**src/rtl/p_hardisc.sv**
```systemverilog
// Shared definitions for the execute-stage divide sequencer.
package p_hardisc;

   localparam int unsigned XLEN  = 32;
   localparam int unsigned CNT_W = 5;

   localparam logic [1:0] DIV_FN_DIV  = 2'b00;
   localparam logic [1:0] DIV_FN_DIVU = 2'b01;
   localparam logic [1:0] DIV_FN_REM  = 2'b10;
   localparam logic [1:0] DIV_FN_REMU = 2'b11;

   typedef logic [1:0] div_state_t;

   localparam div_state_t DIV_IDLE  = 2'd0;
   localparam div_state_t DIV_RUN   = 2'd1;
   localparam div_state_t DIV_FIXUP = 2'd2;
   localparam div_state_t DIV_DONE  = 2'd3;

endpackage

```
**src/rtl/div_step.sv**
```systemverilog
// One radix-2 restoring step: shift in a dividend bit, trial-subtract the divisor.
module div_step
   import p_hardisc::*;
(
   input  logic [XLEN-1:0] rem,
   input  logic            dvd_msb,
   input  logic [XLEN-1:0] divisor,
   output logic [XLEN-1:0] rem_next_c,
   output logic            q_bit_c
);

   logic [XLEN:0] shifted;
   logic [XLEN:0] diff;

   // A borrow out of the 33-bit subtract means the trial divisor did not fit.
   always_comb begin
      shifted    = {rem, dvd_msb};
      diff       = shifted - {1'b0, divisor};
      q_bit_c    = ~diff[XLEN];
      rem_next_c = q_bit_c ? diff[XLEN-1:0] : shifted[XLEN-1:0];
   end

endmodule

```
**src/rtl/mdu_div_seq.sv**
```systemverilog
// Multi-cycle DIV/DIVU/REM/REMU sequencer: 32 restoring iterations plus sign fixup.
module mdu_div_seq
   import p_hardisc::*;
#(
   parameter bit FAST_SPECIAL = 1'b1
) (
   input  logic            s_clk_i,
   input  logic            s_reset_i,
   input  logic            s_stall_i,
   input  logic            s_flush_i,
   input  logic            s_start_i,
   input  logic [1:0]      s_function_i,
   input  logic [XLEN-1:0] s_operand1_i,
   input  logic [XLEN-1:0] s_operand2_i,
   output logic            s_busy_o,
   output logic            s_finished_o,
   output logic [XLEN-1:0] s_result_o
);

   localparam logic [XLEN-1:0] INT_MIN = {1'b1, {(XLEN-1){1'b0}}};

   div_state_t       state_q, state_d;
   logic [CNT_W-1:0] cnt_q, cnt_d;
   logic [XLEN-1:0]  rem_q, rem_d;
   logic [XLEN-1:0]  dvd_q, dvd_d;
   logic [XLEN-1:0]  dvs_q, dvs_d;
   logic [XLEN-1:0]  result_q, result_d;
   logic             sel_rem_q, sel_rem_d;
   logic             neg_quo_q, neg_quo_d;
   logic             neg_rem_q, neg_rem_d;
   logic             finished_q, finished_d;
   logic             busy_q, busy_d;

   logic             signed_op, sign1, sign2, div_zero, overflow;
   logic [XLEN-1:0]  abs1, abs2;
   logic [XLEN-1:0]  step_rem;
   logic             step_bit;

   // Operand preparation for the operation being accepted in IDLE.
   always_comb begin
      signed_op = ~s_function_i[0];
      sign1     = signed_op & s_operand1_i[XLEN-1];
      sign2     = signed_op & s_operand2_i[XLEN-1];
      abs1      = sign1 ? (~s_operand1_i + XLEN'(1)) : s_operand1_i;
      abs2      = sign2 ? (~s_operand2_i + XLEN'(1)) : s_operand2_i;
      div_zero  = (s_operand2_i == '0);
      overflow  = signed_op && (s_operand1_i == INT_MIN) && (s_operand2_i == '1);
   end

   div_step u_step (
      .rem        (rem_q),
      .dvd_msb    (dvd_q[XLEN-1]),
      .divisor    (dvs_q),
      .rem_next_c (step_rem),
      .q_bit_c    (step_bit)
   );

   // Next-state and next-output logic.
   always_comb begin
      state_d   = state_q;
      cnt_d     = cnt_q;
      rem_d     = rem_q;
      dvd_d     = dvd_q;
      dvs_d     = dvs_q;
      result_d  = result_q;
      sel_rem_d = sel_rem_q;
      neg_quo_d = neg_quo_q;
      neg_rem_d = neg_rem_q;

      case (state_q)
         DIV_IDLE: begin
            if (s_start_i) begin
               sel_rem_d = s_function_i[1];
               neg_quo_d = (sign1 ^ sign2) & ~div_zero;
               neg_rem_d = sign1;
               dvd_d     = abs1;
               dvs_d     = abs2;
               rem_d     = '0;
               cnt_d     = CNT_W'(XLEN - 1);
               if (FAST_SPECIAL && div_zero) begin
                  result_d = s_function_i[1] ? s_operand1_i : '1;
                  state_d  = DIV_DONE;
               end else if (FAST_SPECIAL && overflow) begin
                  result_d = s_function_i[1] ? '0 : INT_MIN;
                  state_d  = DIV_DONE;
               end else begin
                  state_d  = DIV_RUN;
               end
            end
         end
         DIV_RUN: begin
            rem_d = step_rem;
            dvd_d = {dvd_q[XLEN-2:0], step_bit};
            cnt_d = cnt_q - CNT_W'(1);
            if (cnt_q == '0) state_d = DIV_FIXUP;
         end
         DIV_FIXUP: begin
            if (sel_rem_q) result_d = neg_rem_q ? (~rem_q + XLEN'(1)) : rem_q;
            else           result_d = neg_quo_q ? (~dvd_q + XLEN'(1)) : dvd_q;
            state_d = DIV_DONE;
         end
         DIV_DONE: begin
            if (!s_stall_i) state_d = DIV_IDLE;
         end
         default: state_d = DIV_IDLE;
      endcase

      // Flush wins over start and over completion.
      if (s_flush_i) state_d = DIV_IDLE;

      finished_d = (state_d == DIV_DONE);
      busy_d     = (state_d != DIV_IDLE);
   end

   always_ff @(posedge s_clk_i) begin
      if (s_reset_i) begin
         state_q    <= DIV_IDLE;
         cnt_q      <= '0;
         rem_q      <= '0;
         dvd_q      <= '0;
         dvs_q      <= '0;
         result_q   <= '0;
         sel_rem_q  <= 1'b0;
         neg_quo_q  <= 1'b0;
         neg_rem_q  <= 1'b0;
         finished_q <= 1'b0;
         busy_q     <= 1'b0;
      end else begin
         state_q    <= state_d;
         cnt_q      <= cnt_d;
         rem_q      <= rem_d;
         dvd_q      <= dvd_d;
         dvs_q      <= dvs_d;
         result_q   <= result_d;
         sel_rem_q  <= sel_rem_d;
         neg_quo_q  <= neg_quo_d;
         neg_rem_q  <= neg_rem_d;
         finished_q <= finished_d;
         busy_q     <= busy_d;
      end
   end

   assign s_busy_o     = busy_q;
   assign s_finished_o = finished_q;
   assign s_result_o   = result_q;

endmodule

```
**config.mk**
```make
export PLATFORM = asap7
export DESIGN_NAME = mdu_div_seq
export DESIGN_NICKNAME = d
export VERILOG_FILES = /design/src/rtl/p_hardisc.sv /design/src/rtl/div_step.sv /design/src/rtl/mdu_div_seq.sv
export SDC_FILE = /design/constraint.sdc
export NUM_CORES = 1
export LEC_CHECK = 0
export BUFFER_PORTS_ARGS = -buffer_cell BUFx2_ASAP7_75t_R
export CAP_MARGIN = 15
export CORE_ASPECT_RATIO = 1.25
export CORE_MARGIN = 3
export CORE_UTILIZATION = 60
export CORNER = WC
export CTS_CLUSTER_SIZE = 24
export DETAILED_ROUTE_END_ITERATION = 6
export PLACE_DENSITY = 0.81
export SLEW_MARGIN = 20
export SYNTH_ARGS = -nofsm -noshare
export SYNTH_HDL_FRONTEND = slang
export SYNTH_SLANG_ARGS = --single-unit
```
**constraint.sdc**
```tcl
# times in ps, capacitances in fF
create_clock -name s_clk_i -period 1810 [get_ports s_clk_i]
set_input_delay 362 -clock s_clk_i [delete_from_list [all_inputs] [get_ports s_clk_i]]
set_output_delay 362 -clock s_clk_i [all_outputs]
set_load 5 [all_outputs]
```
==> qor.csv, run 1 <==
metric,value,unit
H-tree Lvls,4,
Area Overhead vs Synth,2.443,%
Worst-path clk slew,22,ps
M3 WL,2041,microns
"Primary FF master, synth",DFFHQNx1,
setup TNS,0,ps
die area,557.7,sq um
Synth Register Bits,140,
Via density,8.475,
crit share post-route,0.5286,
simple-gate area share of the yosys netlist,0.2175,
M2 wire length,1499,microns
Num CTS Buffers,17,
maximum fanout along the worst path,31,
core area,300.2,sq um
Routed Antenna Nets,0,
share of cells above drive strength 1,0.4451,
Final setup viols,0,
Peak Freq,1.045,GHz
sequential share of the synthesized area,0.2199,
xor and xnor area share after synthesis,0.1495,
RR Startpoint,rem_q[0]$_SDFFE_PP0P_,
relative slew slack,0.2120,
Synth top cells by count,"162 x BUFx2, 140 x DFFHQNx1, 129 x XNOR2x2",
crit-path cells,BUFx2 > OR5x1 > OR4x1 > OR3x1 > OR3x1 > OA21x2 > OR2x2 > NAND2x1 > BUFx2 > OA21x2 > OA21x2,
FILL cells,1580,
sw frac,0.2778,
largest net degree at the start of global routing,40,
cell taking the most area after synthesis,DFFHQNx1,
Final Max Tran Viols,0,
Clock Latency Late Sink,128,ps
PD cells,1087,mW/mm^2
Clock power frac,0.326,
Core Rows,71,
clock tree buffer depth,2,
Internal,0.0001468,W
root buffer cell,BUFx4,
Adder-Cell Fraction of Synth Area,0.01029,
setup bufs post-CTS,0,
RSZ-0062 raised after global routing,no,
# resized after CTS,0,
Max VDD drop,0.7364,mV
DR iter-0 viols,317,
Worst path max stage delay,101,ps
gpl congestion,0.6257,
CTS hold repair buffers,0,
critical path type,input port to flop,
DRT Pass-1 Iters,4,
synthesized net count,1632,
GRT Total Usage,0.08613,
first-pass GRT wire length,6394,microns
final wirelength,4189,microns
outcome,"complete, no violations",
worst reg2reg endpoint,rem_q[7]$_SDFFE_PP0P_,
Setup crit start kind,input port,
largest family of logic cells by synthesized area,compound AO/OA/AOI/OAI gates,
Final Net Count,1589,
Port Buf Inserts,104,
P_sw,0.00005744,W
Initial Util,0.6183,
CTS tree,done,
Sequential Power Share,0.401,
path category of the worst min-delay check,flop to flop,
Mapped Cells,1560,
antenna cell count,0,
slowest CP cell,OR4x1,
DIE WIDTH,21.73,microns
CP Capture Type,flop,
Max-Cap Viols,0,
top post-synthesis cells by area,"DFFHQNx1 22%, XNOR2x2 11%, BUFx2 6.4%",
routed via count,14170,
"Distinct cells, synth",38,
HPWL after detailed placement,3231,microns
Hold Fails Final Rpt,0,
Synth top area share,0.2199,
Gate power share,0.273,
hold path depth,1,
complex-gate fraction of the synthesized area,0.3017,
Final min period,956.7,ps
post-synthesis area per instance,0.1190,sq um
clk sink count,140,
Worst EP required,1908,ps
Most common cell on crit path,OA21x2,
drc violations,0,
Hold Slack,90.23,ps
M4 Routed Length,542,microns
Final Skew,8.863,ps
depth of the most critical reg-to-reg path,12,
Ports,105,
Hold Startpoint,s_result_o[28]$_SDFFE_PP0P_,
Worst EP arrival,1055,ps
Static Leak,2540,nW
worst slew pin tran,252.1,ps
most frequent cell after synthesis,BUFx2,
YS warnings,1,
vias in the first global route,12280,
DR WL/cell,2.505,microns
overall power,0.0002068,W
Async SR Flop Fraction,0,
die height,25.66,microns
GR Overflow Total,0,
Hold EP,s_result_o[28]$_SDFFE_PP0P_,
Post-Syn Area,185.6,sq um
R2R setup slack,923,ps
## power by group through the flow
stage | Sequential (W) | Combinational, W | Clock [W]
global route | 0.0000831 | 0.0000587 | 0.0000700
CTS | 0.0000827 | 0.0000560 | 0.0000676
floorplan | 0.0000835 | 0.0000502 | 0
finish | 0.0000828 | 0.0000565 | 0.0000674
detailed placement | 0.0000850 | 0.0000558 | 0
global placement | 0.0000849 | 0.0000552 | 0
## cells by family after synthesis
family	Yosys count
AO/OA/AOI/OAI	493
XOR/XNOR	173
adder cells (fa/ha/maj)	14
buffers and inverters	297
flip-flops	140
AND/OR/NAND/NOR	443
## layout by cell type, fill, tap and decap left out, types with 3 or more instances in the layout
cell type	instances
AND4x1	28
NOR3x1	3
INVx1	112
AO22x1	18
XNOR2x2	129
AO32x1	32
OA211x2	100
AND5x1	11
OR3x1	95
AOI211x1	24
BUFx10	19
AND2x2	82
OA33x2	6
XOR2x2	44
AO21x1	118
AO221x1	24
NAND2x1	63
AND3x1	55
BUFx4f	6
OR2x2	44
AOI21x1	20
AO211x2	3
OA21x2	96
OR5x1	10
NOR2x1	33
BUFx2	125
OAI21x1	44
DFFHQNx1	138
MAJx2	13
OR4x1	17
## final cells by class
cell class | count | area, sq um | area share
Tap cell | 142 | 4.141 | 0.02178
Timing Repair Buffer | 122 | 9.317 | 0.04900
Inverter | 113 | 4.957 | 0.02607
Sequential cell | 140 | 40.85 | 0.2148
Multi-Input combinational cell | 1123 | 126.0 | 0.6628
Clock buffer | 32 | 4.855 | 0.02553
## layer usage
metal  track usage  vias up  part of all wire
M3          0.1756      966              0.49
M2          0.1929     7700              0.36
M4         0.02852       97              0.13
M7               0        -                 0
M6               0        0           0.00072
M5         0.01887        2             0.024
M1               -     5406                 -
## stage by stage
step | utilization | setup slack [ps] | instances | instance area [sq um]
after global placement | 0.6149 | 746.8 | 1636 | 184.6
after global routing | 0.6334 | 849.6 | 1672 | 190.2
final | 0.6334 | 853.3 | 1672 | 190.2
after detailed placement | 0.6161 | 738.9 | 1638 | 184.9
after floorplan | - | 859.5 | 1560 | 185.6
after CTS | 0.6322 | 866.7 | 1670 | 189.8
## registers in the layout (all words and copies together) (netlist names)
register      cells
rem_q            32
cnt_q             5
state_q           2
neg_rem_q         1
dvs_q            32
dvd_q            32
s_result_o       32
neg_quo_q         1
sel_rem_q         1
s_finished_o      1
s_busy_o          1
## worst max path at each step
stage / from / endpoint
after floorplan: s_operand1_i[4] / s_result_o[13]$_SDFFE_PP0P_
after global placement: s_operand1_i[3] / s_result_o[8]$_SDFFE_PP0P_
after detailed placement: s_operand1_i[3] / s_result_o[8]$_SDFFE_PP0P_
after CTS: s_operand1_i[3] / s_result_o[8]$_SDFFE_PP0P_
after global routing: s_operand1_i[3] / s_result_o[8]$_SDFFE_PP0P_
final: s_operand1_i[2] / s_result_o[8]$_SDFFE_PP0P_
## worst max-delay path: cells and delay by family
kind	cells	cell delay, ps
buffers and inverters	2	125
AND/OR/NAND/NOR	6	402
AO/OA/AOI/OAI	3	143
(Power assumes the default switching activity.)
==> run 2: changes to the inputs <==
--- a/config.mk
+++ b/config.mk
@@ -5,6 +5,7 @@
 export SDC_FILE = /design/constraint.sdc
 export NUM_CORES = 1
 export LEC_CHECK = 0
+export ABC_AREA = 1
 export BUFFER_PORTS_ARGS = -buffer_cell BUFx2_ASAP7_75t_R
 export CAP_MARGIN = 15
 export CORE_ASPECT_RATIO = 1.25
==> constraint.sdc (replaced) <==
# times in ps, capacitances in fF
create_clock -name s_clk_i -period 920 [get_ports s_clk_i]
set_input_delay 184 -clock s_clk_i [delete_from_list [all_inputs] [get_ports s_clk_i]]
set_output_delay 184 -clock s_clk_i [all_outputs]
set_load 5 [all_outputs]
==> run 2 against run 1 <==
  * Sequential cell count did not move
  * Clock power rose to 3.2 times the previous value
  * Largest power group is now clock
  * First-iteration DRC count fell by 20%
  * Register-to-register slack got worse by 760 ps
  * Via count rose by 21%
  * Die area rose by 15%
  * Power rose to 2.6 times the previous value
==> qor.csv, run 2 <==
metric,value,unit,change
depth of the most critical reg-to-reg path,16,,+4
Via density,7.676,,-9.4%
die area,642.1,sq um,+15%
cell taking the most area after synthesis,DFFHQNx1,,
GR Overflow Total,0,,unchanged
Final setup viols,0,,unchanged
RSZ-0062 raised after global routing,no,,
crit share post-route,0.8217,,
most frequent cell after synthesis,NAND2x1,,
Max VDD drop,1.379,mV,+87%
Synth top cells by count,"269 x NAND2x1, 254 x AOI21x1, 244 x INVx1",,
clk sink count,140,,unchanged
HPWL after detailed placement,4547,microns,+41%
Hold Fails Final Rpt,0,,unchanged
root buffer cell,BUFx8,,
path category of the worst min-delay check,flop to flop,,
largest net degree at the start of global routing,52,,+30%
Num CTS Buffers,17,,unchanged
Final Net Count,2141,,+35%
Synth top area share,0.1825,,-0.03748
CP Capture Type,flop,,
DR iter-0 viols,253,,-20%
Final Skew,9.495,ps,+0.6317 ps
CTS hold repair buffers,0,,unchanged
Worst EP arrival,857,ps,-197 ps
critical path type,flop to flop,,
Core Rows,79,,+11%
hold path depth,1,,unchanged
# resized after CTS,0,,unchanged
drc violations,0,,unchanged
most frequent cells in the layout,"269 x NAND2x1, 254 x AOI21x1, 238 x INVx1, 226 x NOR2x1, 173 x AO21x1",,
"Distinct cells, synth",39,,+2.6%
worst slew pin tran,252.5,ps,+0.3407 ps
final wirelength,5578,microns,+33%
Initial Util,0.6089,,-0.009366
Synth Register Bits,140,,unchanged
Worst EP required,1021,ps,-887 ps
M4 Routed Length,644,microns,+19%
final critical-path setup slack,164.0,ps,-689.2 ps
Max-Cap Viols,0,,unchanged
PD cells,2230,mW/mm^2,+110%
DRT Pass-1 Iters,4,,unchanged
outcome,"complete, no violations",,
GRT Total Usage,0.1031,,+0.01697
Static Leak,3052,nW,+20%
Worst-path clk slew,19,ps,-3 ps
share of cells above drive strength 1,0.2263,,-0.2188
Peak Freq,1.323,GHz,
Final min period,756.0,ps,
Final Max Tran Viols,0,,unchanged
Port Buf Inserts,104,,unchanged
setup bufs post-CTS,0,,unchanged
die height,27.59,microns,+7.5%
CTS tree,done,,
Post-Syn Area,223.7,sq um,+21%
relative slew slack,0.2110,,-0.001065
sequential share of the synthesized area,0.1825,,-0.03748
setup TNS,0,ps,unchanged
"most common cell after layout, fill and taps aside",NAND2x1,,
first-pass GRT wire length,8432,microns,+32%
Mapped Cells,2024,,+30%
DIE WIDTH,23.27,microns,+7.1%
Area after DPL,228.8,sq um,+24%
Layout Cell Area excl Fill,237.6,sq um,+25%
gpl congestion,0.6495,,+3.8%
routed via count,17190,,+21%
Clock Latency Late Sink,117,ps,-11 ps
M3 WL,2913,microns,+43%
M2 wire length,1756,microns,+17%
Async SR Flop Fraction,0,,unchanged
Area Overhead vs Synth,6.203,%,
synthesized net count,2096,,+28%
"Primary FF master, synth",DFFHQNx1,,
vias in the first global route,15690,,+28%
post-synthesis area per instance,0.1105,sq um,-7.1%
Routed Antenna Nets,0,,unchanged
core area,367.4,sq um,+22%
Ports,105,,unchanged
clock tree buffer depth,2,,unchanged
DR WL/cell,2.491,microns,-0.56%
DP Worst Slack,162.0,ps,-577.0 ps
top post-synthesis cells by area,"DFFHQNx1 18%, AOI21x1 13%, NAND2x1 11%",,
maximum fanout along the worst path,22,,-29%
antenna cell count,0,,unchanged
YS warnings,1,,unchanged
H-tree Lvls,4,,unchanged
Setup crit start kind,flop,,
run 2: worst max-delay path, cell delays in order (launching register included):
cell	delay, ps
DFFHQNx1	92
INVx1	45
NOR2x1	31
INVx1	24
FAx1	48
INVx1	38
OAI21x1	24
AOI21x1	32
NAND2x1	28
AOI21x1	18
OAI21x1	39
NAND3x1	43
NAND2x2	128
BUFx2	88
NAND2x2	18
NAND2x1	26
AOI21x1	16
run 2: layer usage:
layer / global-route usage / vias up / part of all wire
M7: 0 / - / 0
M6: 0 / 0 / 0
M5: 0.03604 / 2 / 0.047
M4: 0.02651 / 153 / 0.12
M3: 0.2259 / 1072 / 0.52
M2: 0.2080 / 9291 / 0.31
M1: - / 6668 / -
run 2: path summary, 6_finish.rpt:
path	startpoint	end	slack, ps
setup / recovery	dvd_q[31]$_SDFFE_PP0P_	rem_q[12]$_SDFFE_PP0P_	164
hold / removal	s_result_o[14]$_SDFFE_PP0P_	s_result_o[14]$_SDFFE_PP0P_	80
hold reg to reg	s_result_o[14]$_SDFFE_PP0P_	s_result_o[14]$_SDFFE_PP0P_	80
setup reg to reg	dvd_q[31]$_SDFFE_PP0P_	rem_q[12]$_SDFFE_PP0P_	164
run 2: stage by stage:
stage | cells | utilization | hold slack, ps | total power, W
2_1_floorplan | 2024 | - | 75.72 | 0.0002950
3_3_place_gp | 2206 | 0.6227 | 77.94 | 0.0003152
3_5_place_dp | 2206 | 0.6227 | 80.14 | 0.0003169
4_1_cts | 2237 | 0.6453 | 80.30 | 0.0005284
5_1_grt | 2239 | 0.6467 | 82.29 | 0.0005414
6_report | 2239 | 0.6467 | 79.65 | 0.0005300
run 2: cell families after synthesis:
family,share of synthesized area
adder cells (fa/ha/maj),0.0009123
buffers and inverters,0.09038
flip-flops,0.1825
AND/OR/NAND/NOR,0.3101
XOR/XNOR,0.09970
AO/OA/AOI/OAI,0.3164
run 2: area by class of cell:
type	instances	area [sq um]
multi-input combinational	1532	162.7
fill	1953	129.8
sequential	140	40.84
inverter	247	11.02
timing repair buffer	131	10.16
clock buffer	27	7.975
tap	158	4.607
clock inverter	4	0.3208
run 2: where the power goes:
part           internal [W]  leakage, nW  total (W)  switching [W]
sequential         0.000152          373   0.000164      0.0000112
combinational     0.0000629         2500   0.000152      0.0000865
clock              0.000147          178   0.000214      0.0000669
total              0.000362         3050   0.000530       0.000165
==> run 3: changes to the inputs <==
==> constraint.sdc (replaced) <==
# times in ps, capacitances in fF
create_clock -name s_clk_i -period 700 [get_ports s_clk_i]
set_input_delay 140 -clock s_clk_i [delete_from_list [all_inputs] [get_ports s_clk_i]]
set_output_delay 140 -clock s_clk_i [all_outputs]
set_load 5 [all_outputs]
==> run 3 against run 2 <==
  * Power rose by 35%
  * Die area did not move
  * Final cell count rose by 1.7%
  * Worst hold slack got worse by 15 ps
  * Non-clock buffer count rose by 38
==> qor.csv, run 3 (same netlist as run 2, synthesis figures left out) <==
metric,value,unit,change
setup TNS,0,ps,unchanged
Worst EP required,786,ps,-236 ps
M2 wire length,1811,microns,+3.1%
share of cells above drive strength 1,0.2406,,+0.01423
Final min period,664.0,ps,-91.95 ps
Cells after DPL,2246,,+1.8%
crit-path cells,INVx1 > NOR2x1 > INVx1 > FAx1 > INVx1 > OAI21x1 > AOI21x1 > NAND2x1 > AOI21x1 > OAI21x1 > NAND3x1 > NAND2x2 > BUFx3 > NAND2x1 > NAND2x1 > AOI21x1,,
first-pass GRT wire length,8610,microns,+2.1%
DR WL/cell,2.485,microns,-0.27%
die height,27.59,microns,unchanged
DIE WIDTH,23.27,microns,unchanged
Ports,105,,unchanged
Peak Freq,1.506,GHz,+14%
DR iter-0 viols,310,,+23%
DRT Pass-1 Iters,4,,unchanged
Hold Slack,64.69,ps,-14.96 ps
GR Overflow Total,0,,unchanged
setup bufs post-CTS,0,,unchanged
GRT Total Usage,0.1048,,+0.001660
final cell count without fillers,2278,,+1.7%
CTS hold repair buffers,0,,unchanged
Routed Antenna Nets,0,,unchanged
CP Capture Type,flop,,
path category of the worst min-delay check,input port to flop,,
RSZ-0062 raised after global routing,no,,
final wirelength,5660,microns,+1.5%
HPWL after detailed placement,4563,microns,+0.36%
Num CTS Buffers,17,,unchanged
Final Net Count,2179,,+1.8%
Sequential Power Share,0.297,,-0.012
drc violations,0,,unchanged
Final Max Tran Viols,0,,unchanged
CTS tree,done,,
multi-input gate area in the final layout,162.7,sq um,unchanged
Max VDD drop,1.946,mV,+41%
final critical-path setup slack,35.99,ps,-128.1 ps
Max-Cap Viols,0,,unchanged
critical path type,flop to flop,,
DP Worst Slack,42.32,ps,-119.6 ps
post-layout util,0.6561,,+0.009405
Initial Util,0.6089,,unchanged
Setup crit start kind,flop,,
core area,367.4,sq um,unchanged
antenna cell count,0,,unchanged
Core Rows,79,,unchanged
M3 WL,3029,microns,+4.0%
most frequent cells in the layout,"269 x NAND2x1, 254 x AOI21x1, 238 x INVx1, 226 x NOR2x1, 173 x AO21x1",,
Gate power share,0.280,,-0.007
routed via count,17460,,+1.6%
Internal,0.0004969,W,+37%
Worst-path clk slew,19,ps,about the same
Final setup viols,0,,unchanged
Via density,7.665,,-0.13%
worst slew pin tran,252.3,ps,-0.2263 ps
M4 Routed Length,628,microns,-2.5%
sw frac,0.3036,,-0.006989
root buffer cell,BUFx8,,
Hold Fails Final Rpt,0,,unchanged
clock tree buffer depth,2,,unchanged
largest net degree at the start of global routing,45,,-13%
crit share post-route,0.9486,,+0.1269
maximum fanout along the worst path,12,,-45%
Static Leak,3131,nW,+2.6%
die area,642.1,sq um,unchanged
H-tree Lvls,4,,unchanged
vias in the first global route,16130,,+2.8%
Port Buf Inserts,104,,unchanged
Clock power frac,0.423,,+0.018
relative slew slack,0.2117,,+0.0007070
Area Overhead vs Synth,7.748,%,
"most common cell after layout, fill and taps aside",NAND2x1,,
PD cells,2978,mW/mm^2,+34%
outcome,"complete, no violations",,
Worst path max stage delay,95,ps,-34 ps
FILL cells,1959,,+0.31%
FF/Latch Area,40.84,sq um,unchanged
Worst EP arrival,750,ps,-107 ps
Clock Latency Late Sink,116,ps,about the same
gpl congestion,0.6414,,-1.2%
Final Skew,8.721,ps,-0.7741 ps
# resized after CTS,0,,unchanged
clk sink count,140,,unchanged
P_sw,0.0002180,W,+32%
slowest CP cell,DFFHQNx1,,
run 3: through the flow:
| step | power, W | area, sq um |
|---|---|---|
| finish | 0.0007180 | 241.1 |
| floorplan | 0.0003868 | 223.7 |
| global placement | 0.0004142 | 232.1 |
| global route | 0.0007327 | 241.1 |
| detailed placement | 0.0004167 | 232.1 |
| CTS | 0.0007163 | 241.1 |
run 3: path summary, 6_finish.rpt:
path / startpoint / depth (start not counted) / to / slack, ps
hold / removal: s_operand2_i[27] / 3 / dvs_q[27]$_SDFFE_PP0P_ / 65
hold reg to reg: s_result_o[3]$_SDFFE_PP0P_ / 1 / s_result_o[3]$_SDFFE_PP0P_ / 81
setup reg to reg: dvd_q[31]$_SDFFE_PP0P_ / 16 / rem_q[3]$_SDFFE_PP0P_ / 36
setup / recovery: dvd_q[31]$_SDFFE_PP0P_ / 16 / rem_q[3]$_SDFFE_PP0P_ / 36
run 3: critical path, delay by kind of cell (launching register included):
kind,cells,cell delay [ps]
adder cells (fa/ha/maj),1,39
flip-flops,1,95
AO/OA/AOI/OAI,5,145
AND/OR/NAND/NOR,6,184
buffers and inverters,4,166
run 3: per-layer routing:
layer / vias up / track usage / part of all wire
M4: 148 / 0.02457 / 0.11
M3: 1064 / 0.2377 / 0.54
M2: 9505 / 0.2113 / 0.32
M6: 0 / 0 / 0
M1: 6745 / - / -
M7: - / 0 / 0
M5: 0 / 0.02806 / 0.034
run 3: final cells by class:
type | count | share of cell area
clock inverter | 1 | 0.0004838
clock buffer | 31 | 0.03695
multi-input combinational | 1532 | 0.6749
tap | 158 | 0.01911
timing repair buffer | 169 | 0.05346
sequential | 140 | 0.1694
inverter | 247 | 0.04572
run 3: power by group through the flow:
stage	Clock (W)	Combinational, W	Sequential (W)
2_1_floorplan	0	0.000171	0.000216
3_3_place_gp	0	0.000196	0.000218
3_5_place_dp	0	0.000198	0.000218
4_1_cts	0.000304	0.000199	0.000213
5_1_grt	0.000310	0.000209	0.000214
6_report	0.000304	0.000201	0.000213
